File: src/rtl/shiftreg_pkg.sv
// Shared definitions for the LED sequencer: FSM encodings, switch bit
// positions and the one-hot colour bank constants.
package shiftreg_pkg;

   typedef enum logic [1:0] {
      ST_IDLE = 2'd0,
      ST_LOAD = 2'd1,
      ST_RUN  = 2'd2,
      ST_HOLD = 2'd3
   } state_e;

   // Bit positions inside the switch word
   localparam int SW_RUN     = 0;
   localparam int SW_RATE_LO = 1;
   localparam int SW_RATE_HI = 2;
   localparam int SW_MODE    = 3;

   // One-hot LED bank enables
   localparam logic [2:0] COLOR_R = 3'b001;
   localparam logic [2:0] COLOR_B = 3'b010;
   localparam logic [2:0] COLOR_G = 3'b100;

   // Advance the colour bank: 001 -> 010 -> 100 -> 001
   function automatic logic [2:0] next_color(input logic [2:0] c);
      return {c[1:0], c[2]};
   endfunction

endpackage

File: src/rtl/tick_gen.sv
// Prescaler with terminal-count compare. The tick is asserted while enabled
// and the count has reached or passed the limit, so lowering the limit
// below the current count yields a tick on the very next enabled cycle.
module tick_gen #(
   parameter int NB_COUNTER = 14
) (
   input  logic                  clock,
   input  logic                  i_reset,
   input  logic                  i_enable,
   input  logic                  i_clear,
   input  logic [NB_COUNTER-1:0] i_limit,
   output logic                  o_tick
);

   logic [NB_COUNTER-1:0] cnt_q, cnt_d;

   assign o_tick = i_enable && (cnt_q >= i_limit);

   // Next count: clear wins, a tick restarts the period, otherwise count while enabled
   always_comb begin
      cnt_d = cnt_q;
      if (i_clear || o_tick) begin
         cnt_d = '0;
      end else if (i_enable) begin
         cnt_d = cnt_q + NB_COUNTER'(1);
      end
   end

   // Prescaler register, synchronous active-low reset
   always_ff @(posedge clock) begin
      if (!i_reset) begin
         cnt_q <= '0;
      end else begin
         cnt_q <= cnt_d;
      end
   end

endmodule

File: src/rtl/led_seq_ctrl.sv
// LED sequence controller: synchronises the switches, runs an
// IDLE/LOAD/RUN/HOLD FSM and emits registered load/shift pulses, shift
// direction and a colour bank that advances each time a pass completes.
module led_seq_ctrl
   import shiftreg_pkg::*;
#(
   parameter int NB_LEDS    = 4,
   parameter int NB_SW      = 4,
   parameter int NB_COUNTER = 14,
   parameter int LIMIT_0    = 1023,
   parameter int LIMIT_1    = 511,
   parameter int LIMIT_2    = 255,
   parameter int LIMIT_3    = 127
) (
   input  logic             clock,
   input  logic             i_reset,
   input  logic [NB_SW-1:0] i_sw,
   output logic             o_load,
   output logic             o_shift_en,
   output logic             o_dir,
   output logic [2:0]       o_color,
   output logic [1:0]       o_state
);

   localparam int NB_POS = (NB_LEDS > 1) ? $clog2(NB_LEDS) : 1;
   localparam logic [NB_POS-1:0] LAST_POS = NB_POS'(NB_LEDS - 1);

   logic [NB_SW-1:0]      sw_meta_q, sw_sync_q;
   logic                  run, mode;
   logic [1:0]            rate;
   state_e                state_q, state_d;
   logic [NB_POS-1:0]     pos_q, pos_d, new_pos;
   logic                  dir_q, dir_d, step_dir;
   logic                  load_q, load_d, shift_q, shift_d, odir_q, odir_d;
   logic [2:0]            color_q, color_d;
   logic [NB_COUNTER-1:0] limit_sel;
   logic                  tg_en, tg_clr, tick;

   // Two-flop synchroniser for the asynchronous switches
   always_ff @(posedge clock) begin
      if (!i_reset) begin
         sw_meta_q <= '0;
         sw_sync_q <= '0;
      end else begin
         sw_meta_q <= i_sw;
         sw_sync_q <= sw_meta_q;
      end
   end

   assign run  = sw_sync_q[SW_RUN];
   assign mode = sw_sync_q[SW_MODE];
   assign rate = sw_sync_q[SW_RATE_HI:SW_RATE_LO];

   // Rate select is combinational so a change applies immediately
   always_comb begin
      unique case (rate)
         2'd0:    limit_sel = NB_COUNTER'(LIMIT_0);
         2'd1:    limit_sel = NB_COUNTER'(LIMIT_1);
         2'd2:    limit_sel = NB_COUNTER'(LIMIT_2);
         default: limit_sel = NB_COUNTER'(LIMIT_3);
      endcase
   end

   assign tg_en  = (state_q == ST_RUN) && run;
   assign tg_clr = (state_q == ST_IDLE) || (state_q == ST_LOAD);

   tick_gen #(
      .NB_COUNTER (NB_COUNTER)
   ) u_tick_gen (
      .clock    (clock),
      .i_reset  (i_reset),
      .i_enable (tg_en),
      .i_clear  (tg_clr),
      .i_limit  (limit_sel),
      .o_tick   (tick)
   );

   // FSM state register
   always_ff @(posedge clock) begin
      if (!i_reset) begin
         state_q <= ST_IDLE;
      end else begin
         state_q <= state_d;
      end
   end

   // FSM next-state logic
   always_comb begin
      state_d = state_q;
      unique case (state_q)
         ST_IDLE: if (run)  state_d = ST_LOAD;
         ST_LOAD:           state_d = ST_RUN;
         ST_RUN:  if (!run) state_d = ST_HOLD;
         ST_HOLD: if (run)  state_d = ST_RUN;
         default:           state_d = ST_IDLE;
      endcase
   end

   // Output and position logic; direction at the ends is forced so a
   // switch into ping-pong at the last LED bounces instead of overrunning
   always_comb begin
      pos_d    = pos_q;
      dir_d    = dir_q;
      odir_d   = odir_q;
      color_d  = color_q;
      shift_d  = 1'b0;
      load_d   = (state_q == ST_IDLE) && (state_d == ST_LOAD);
      step_dir = 1'b0;
      new_pos  = pos_q;
      if (mode) begin
         if (pos_q == LAST_POS)  step_dir = 1'b1;
         else if (pos_q == '0)   step_dir = 1'b0;
         else                    step_dir = dir_q;
      end
      if (step_dir)              new_pos = pos_q - NB_POS'(1);
      else if (pos_q == LAST_POS) new_pos = '0;
      else                       new_pos = pos_q + NB_POS'(1);

      if (state_q == ST_LOAD) begin
         pos_d = '0;
         dir_d = 1'b0;
      end else if (tick) begin
         shift_d = 1'b1;
         odir_d  = step_dir;
         pos_d   = new_pos;
         if (!mode)                   dir_d = 1'b0;
         else if (new_pos == LAST_POS) dir_d = 1'b1;
         else if (new_pos == '0)      dir_d = 1'b0;
         else                         dir_d = step_dir;
         if (new_pos == '0) color_d = next_color(color_q);
      end
   end

   // Registered position, direction and outputs
   always_ff @(posedge clock) begin
      if (!i_reset) begin
         pos_q   <= '0;
         dir_q   <= 1'b0;
         load_q  <= 1'b0;
         shift_q <= 1'b0;
         odir_q  <= 1'b0;
         color_q <= COLOR_R;
      end else begin
         pos_q   <= pos_d;
         dir_q   <= dir_d;
         load_q  <= load_d;
         shift_q <= shift_d;
         odir_q  <= odir_d;
         color_q <= color_d;
      end
   end

   assign o_load     = load_q;
   assign o_shift_en = shift_q;
   assign o_dir      = odir_q;
   assign o_color    = color_q;
   assign o_state    = state_q;

endmodule

File: config.mk
export PLATFORM = ihp-sg13g2
export DESIGN_NAME = led_seq_ctrl
export DESIGN_NICKNAME = d
export VERILOG_FILES = /design/src/rtl/shiftreg_pkg.sv /design/src/rtl/tick_gen.sv /design/src/rtl/led_seq_ctrl.sv
export SDC_FILE = /design/constraint.sdc
export NUM_CORES = 1
export LEC_CHECK = 0
export ABC_AREA = 0
export BUFFER_PORTS_ARGS = -buffer_cell sg13g2_buf_2
export CORE_ASPECT_RATIO = 1.4
export CORE_MARGIN = 20
export CORE_UTILIZATION = 43
export DETAILED_ROUTE_END_ITERATION = 7
export SYNTH_ARGS = -nofsm -noshare
export SYNTH_HDL_FRONTEND = slang
export SYNTH_SLANG_ARGS = --single-unit
File: constraint.sdc
create_clock -name clock -period 3.6 [get_ports clock]
set_input_delay 0.72 -clock clock [delete_from_list [all_inputs] [get_ports clock]]
set_output_delay 0.72 -clock clock [all_outputs]
set_load 0.03 [all_outputs]
==> flow_summary.toml, run 1 <==
[synth]
syn_avg_cell_area_um2 = 17.65
syn_inst = 170
yosys_most_used_dff = "dfrbpq_1"
yosysTopAreaCell = "dfrbpq_1"
synth_seq_cells = 33
synth.most_common_cell = "dfrbpq_1"
ys_warn_count = 1
ys_seq_area_frac = 0.5387
synthTopCellsByCount = "33 x dfrbpq_1, 13 x nand2_1, 13 x o21ai_1"
yosys.cell_types.count = 32
synth_top_area_frac = 0.5387
ys_top_cells_by_area = "dfrbpq_1 54%, nand4_1 4.0%, o21ai_1 3.9%, and2_1 3.3%, nand2_1 3.1%"
synth_area_um2 = 3001

[clock_network]
tritoncts = "built"
ctsResizeCount = 0
cts_htree_levels = 3
ctsHoldBuffers = 0
cts_max_path_buffers = 2
cts.clk_slew.worst_paths_ps = 40
clock-sinks = 33
cts_made_buffers = 9
root_buffer = "buf_4"
post-cts-setup-buffers = 0
insertion_delay_ps = 220

[layout]
final_nets = 232
final_layout_size_suffix_gt1_frac = 0.1082
fin_area_um2 = 3500
fin_util = 0.5285
syn2layout_area_growth_pct = 16.63
num_antenna_cells = 0

[placement]
gp_congestion = 0.5000
dp_hpwl_um = 3486
io_buffers = 13
place_area_um2 = 3331

[power]
p_leak_nw = 204.4
p_per_area_nw_per_um2 = 202.3
power_frac_clock = 0.263
p_sw_mw = 0.1043
ir_worst_vdd_mv = 3.018
p_comb_frac = 0.028
swShare = 0.1473
power.total_mw = 0.7081
internal-power_mw = 0.6036
seqPwrFrac = 0.709

[timing]
hold_violations = 0
tightest_slew_ps = 317.4
fmax_mhz = 660.1
fin_crit_ps = 1515
rsz0062_at_grt = "false"
relSlewSlack = 0.8734
fanout_violations = 0
slew_violations = 0
finalSetupViolCount = 0
final.period_utilization = 0.4208
fin_skew_ps = 3.854
setup-tns-final_ps = 0

[route]
ant_nets = 0
avgViaCountPerCell = 5.584
drc = 0
vias = 1290
wire_per_inst_um = 19.85
drt_first_iter_violations = 72
drt_first_pass_iters = 4
routed_wl_um = 4586

[min_path]
hold_depth = 1
hold_path.class = "reg -> reg"

[setup_path]
cpPeakStageDelay_ps = 290
reg2reg_to = "o_color[0]"
path_common_cell = "nand4_1"
end_kind = "flip-flop"
crit_slowest_cell = "nand4_1"
cpLargestDelayFamily = "simple AND/OR/NAND/NOR gates"
rr_worst_depth = 6
path_buf_inv = 1
crit_end = "o_color[0]"
crit_chain = "nand4_1 > nor2_1 > nand4_1 > buf_1 > a21oi_2 > mux2_1"
cp-startpoint = "u_tick_gen.cnt_q[4]"
path_class = "reg -> reg"
worstPathMaxFanout = 8
worstPathArrival_ps = 1620
r2r_slack_ps = 2080
crit_cells = 6
crit_required_ps = 3710
worstSetupStartpointType = "flip-flop"
reg2reg_from = "u_tick_gen.cnt_q[4]"

[die]
std_cell_rows = 25
die_w_um = 110.6
start_util = 0.4532
tap-cell-count = 0
design.core.area_um2 = 6623
die_h_um = 138.8
ios = 14
fp.dieArea_um2 = 15360

[grt]
grt_pass1_wl_um = 7495
grt_usage = 0.04493
first_global_vias = 1259
grt_max_degree = 9
antenna_found_initial = 0
gr-total-overflow = 0

[status]
outcome = "complete, no violations"

[job]
drv_cap = 0
==> per-layer routing <==
metal | vias up | global-route usage | wire [um]
Metal5 | - | 0 | 0
Metal4 | 0 | 0 | 150
Metal3 | 30 | 0.06152 | 1776
Metal2 | 553 | 0.1266 | 2659
Metal1 | 707 | - | -
==> registers in the layout, summed over array words and instances, names as in the netlist <==
register / count
o_load: 1
sw_meta_q: 4
pos_q: 2
o_color: 3
o_dir: 1
o_shift_en: 1
u_tick_gen.cnt_q: 14
o_state: 2
sw_sync_q: 4
dir_q: 1
==> power groups by stage <==
| stage | combinational (mW) | clock [mW] | sequential (mW) |
|---|---|---|---|
| floorplan | 0.0129 | 0 | 0.508 |
| global placement | 0.0186 | 0 | 0.508 |
| detailed placement | 0.0190 | 0 | 0.508 |
| CTS | 0.0191 | 0.191 | 0.502 |
| global route | 0.0221 | 0.208 | 0.502 |
| finish | 0.0196 | 0.186 | 0.502 |
==> logic make-up (layout without fill, tap and decap cells) <==
kind of cell | Yosys count | after routing | share of synthesized area
mux | 5 | 5 | 0.03023
buf+inv | 11 | 40 | 0.03023
other cells | 1 | 33 | 0.002418
compound gates | 29 | 29 | 0.1028
flops | 33 | 33 | 0.5387
simple gates | 84 | 84 | 0.2618
xor+xnor | 7 | 7 | 0.03386
==> layout by cell type (no fill, tap or decap), types with 3 or more instances in the layout <==
master,synthesis,routed
buf_1,1,6
xnor2_1,4,4
nand2_1,13,13
nand3_1,7,7
xor2_1,3,3
and2_1,11,11
nor4_1,3,3
a21o_1,6,6
buf_4,2,9
buf_2,3,13
nand2b_1,8,8
and3_1,5,5
inv_1,5,12
nand4_1,11,11
dfrbpq_1,33,33
o21ai_1,13,13
a221oi_1,3,3
nor3_1,4,4
mux2_1,5,5
tiehi,1,33
or2_1,3,3
a21oi_1,5,5
nor2_1,12,12
==> layout make-up <==
cell class              instances  area (um^2)
clock buffers                   9        130.6
repair buffers                 19        161.5
clock inverters                 7        38.10
inverters                       5        27.22
tie cells                      33        239.5
multi-input cells             125         1286
fillers                       390         3123
flip-flops and latches         33         1617
==> worst register-to-register path: stages (launching register included) <==
cell and delay [ps]:
dfrbpq_1 240, nand4_1 290, nor2_1 190, nand4_1 170, buf_1 180, a21oi_2 150, mux2_1 180
==> metrics by stage <==
stage               hold WS [ps]  setup WS (ps)  instances
global route               273.4           1956        231
finish                     265.0           2085        231
floorplan                  249.0           2063        202
CTS                        268.0           2094        231
global placement           252.8           1972        215
detailed placement         257.0           1894        215
==> worst min path at each step <==
stage | slack (ps) | from | endpoint
final | 260 | sw_meta_q[2] | sw_sync_q[2]
after global routing | 270 | sw_meta_q[3] | sw_sync_q[3]
after CTS | 270 | sw_meta_q[2] | sw_sync_q[2]
after detailed placement | 260 | sw_meta_q[2] | sw_sync_q[2]
after global placement | 250 | sw_meta_q[1] | sw_sync_q[1]
after floorplan | 250 | sw_meta_q[0] | sw_sync_q[0]
No activity file was read; power rests on OpenSTA's default activity.
==> inputs of run 2 (changes only) <==
clock period = 1.3 ns   (was 3.6 ns; I/O delays follow)
==> flow_summary.toml, run 2 (synthesis results as in run 1) <==
[status]
outcome = "complete, no violations"

[timing]
hold_violations = 0
finalSetupViolCount = 0
fmax_mhz = 814.0
fanout_violations = 0
fin_crit_ps = 1228
setup-tns-final_ps = 0
final.period_utilization = 0.9450
rsz0062_at_grt = "false"
fin_skew_ps = 4.567
tightest_slew_ps = 282.4
relSlewSlack = 0.8874
holdWs_ps = 194.5
slew_violations = 0

[die]
die_w_um = 110.6
start_util = 0.4532
std_cell_rows = 25
ios = 14
design.core.area_um2 = 6623
tap-cell-count = 0
fp.dieArea_um2 = 15360
die_h_um = 138.8

[setup_path]
worstSetupStartpointType = "flip-flop"
end_kind = "flip-flop"
path_common_cell = "nand4_1"
worstPathMaxFanout = 5
worstPathArrival_ps = 1310
cpPeakStageDelay_ps = 230
crit_required_ps = 1380
rr_worst_depth = 6
path_class = "reg -> reg"
crit_slowest_cell = "dfrbpq_1"
crit_chain = "nand4_1 > buf_1 > or3_1 > o21ai_1 > nand4_1 > a221oi_1"

[route]
routed_wl_um = 4762
ant_nets = 0
wire_per_inst_um = 19.20
vias = 1374
drc = 0
drt_first_iter_violations = 50
drt_first_pass_iters = 4
avgViaCountPerCell = 5.540

[clock_network]
clock-sinks = 33
cts_htree_levels = 3
root_buffer = "buf_4"
ctsHoldBuffers = 0
cts.clk_slew.worst_paths_ps = 40
insertion_delay_ps = 220
cts_made_buffers = 9
tritoncts = "built"
cts_max_path_buffers = 2

[grt]
grt_usage = 0.04573
antenna_found_initial = 0
top_usage_layer = "Metal2"
grt_util_metal2 = 0.1250
grt_pass1_wl_um = 7783
grt_max_degree = 9
grtUsagemetal3 = 0.06433
first_global_vias = 1352
gr-total-overflow = 0
grtUsagemetal4 = 0.001555

[layout]
final_layout_size_suffix_gt1_frac = 0.1129
top_register = "u_tick_gen.cnt_q"
reg_top3 = "u_tick_gen.cnt_q (14), sw_meta_q (4), sw_sync_q (4)"
final_nets = 249
num_antenna_cells = 0
largest_reg_flops = 14
syn2layout_area_growth_pct = 21.40
layout_common_cells = "33 x dfrbpq_1, 33 x tiehi, 22 x buf_1, 14 x buf_2"

[power]
p_sw_mw = 0.2874
p_comb_frac = 0.028
internal-power_mw = 1.672
power_frac_clock = 0.263
ir_worst_vdd_mv = 3.527
p_per_area_nw_per_um2 = 538.0
swShare = 0.1466
power.total_mw = 1.960
seqPwrFrac = 0.709
p_leak_nw = 195.9

[min_path]
hold_path.class = "in -> reg"
hold_depth = 2

[job]
drv_cap = 0

[placement]
dp_hpwl_um = 3742
io_buffers = 13
gp_congestion = 0.5024
## run 2: power groups by stage
stage          logic (mW)  clock network (mW)  registers (mW)
3_3_place_gp       0.0527                   0            1.41
2_1_floorplan      0.0357                   0            1.41
3_5_place_dp       0.0541                   0            1.41
4_1_cts            0.0543               0.534            1.39
6_report           0.0551               0.515            1.39
5_1_grt            0.0627               0.576            1.39
## run 2: worst paths after layout
| kind | startpoint | to | slack (ps) |
|---|---|---|---|
| min | i_sw[1] | sw_meta_q[1] | 190 |
| max | u_tick_gen.cnt_q[5] | pos_q[1] | 70 |
| min reg2reg | sw_meta_q[3] | sw_sync_q[3] | 260 |
| max reg2reg | u_tick_gen.cnt_q[5] | pos_q[1] | 70 |
## run 2: metal layers
layer | vias to the layer above | wire length (um)
Metal4 | 0 | 132
Metal1 | 748 | -
Metal3 | 30 | 1900
Metal5 | - | 0
Metal2 | 596 | 2729
## run 2: cell type report
| class | instances | area [um^2] |
|---|---|---|
| clock inverter | 7 | 38.10 |
| sequential | 33 | 1617 |
| inverter | 5 | 27.22 |
| tie | 33 | 239.5 |
| timing repair buffer | 36 | 286.7 |
| fill | 389 | 2979 |
| clock buffer | 9 | 130.6 |
| multi-input combinational | 125 | 1305 |
## run 2: repair_timing
item | CTS | global route
gates resized for setup | 0 | 3
pin swaps | 1 | 3
setup buffers | 0 | 2
setup endpoints to repair | 2 | 11
## run 2: stage by stage
step | area [um^2] | instances | util | setup WS [ps]
after CTS | 3609 | 246 | 0.5449 | 13.76
final | 3643 | 248 | 0.5501 | 71.51
after floorplan | 3233 | 202 | - | 134.3
after detailed placement | 3440 | 230 | 0.5195 | 7.160
after global routing | 3643 | 248 | 0.5501 | 4.169
after global placement | 3440 | 230 | 0.5195 | 51.04
## run 2: worst max-delay path: cells and delay by family (launching register included)
| family | cells | cell delay (ps) |
|---|---|---|
| buffers and inverters | 1 | 120 |
| AO/OA/AOI/OAI | 2 | 290 |
| AND/OR/NAND/NOR | 3 | 470 |
| flip-flops | 1 | 230 |
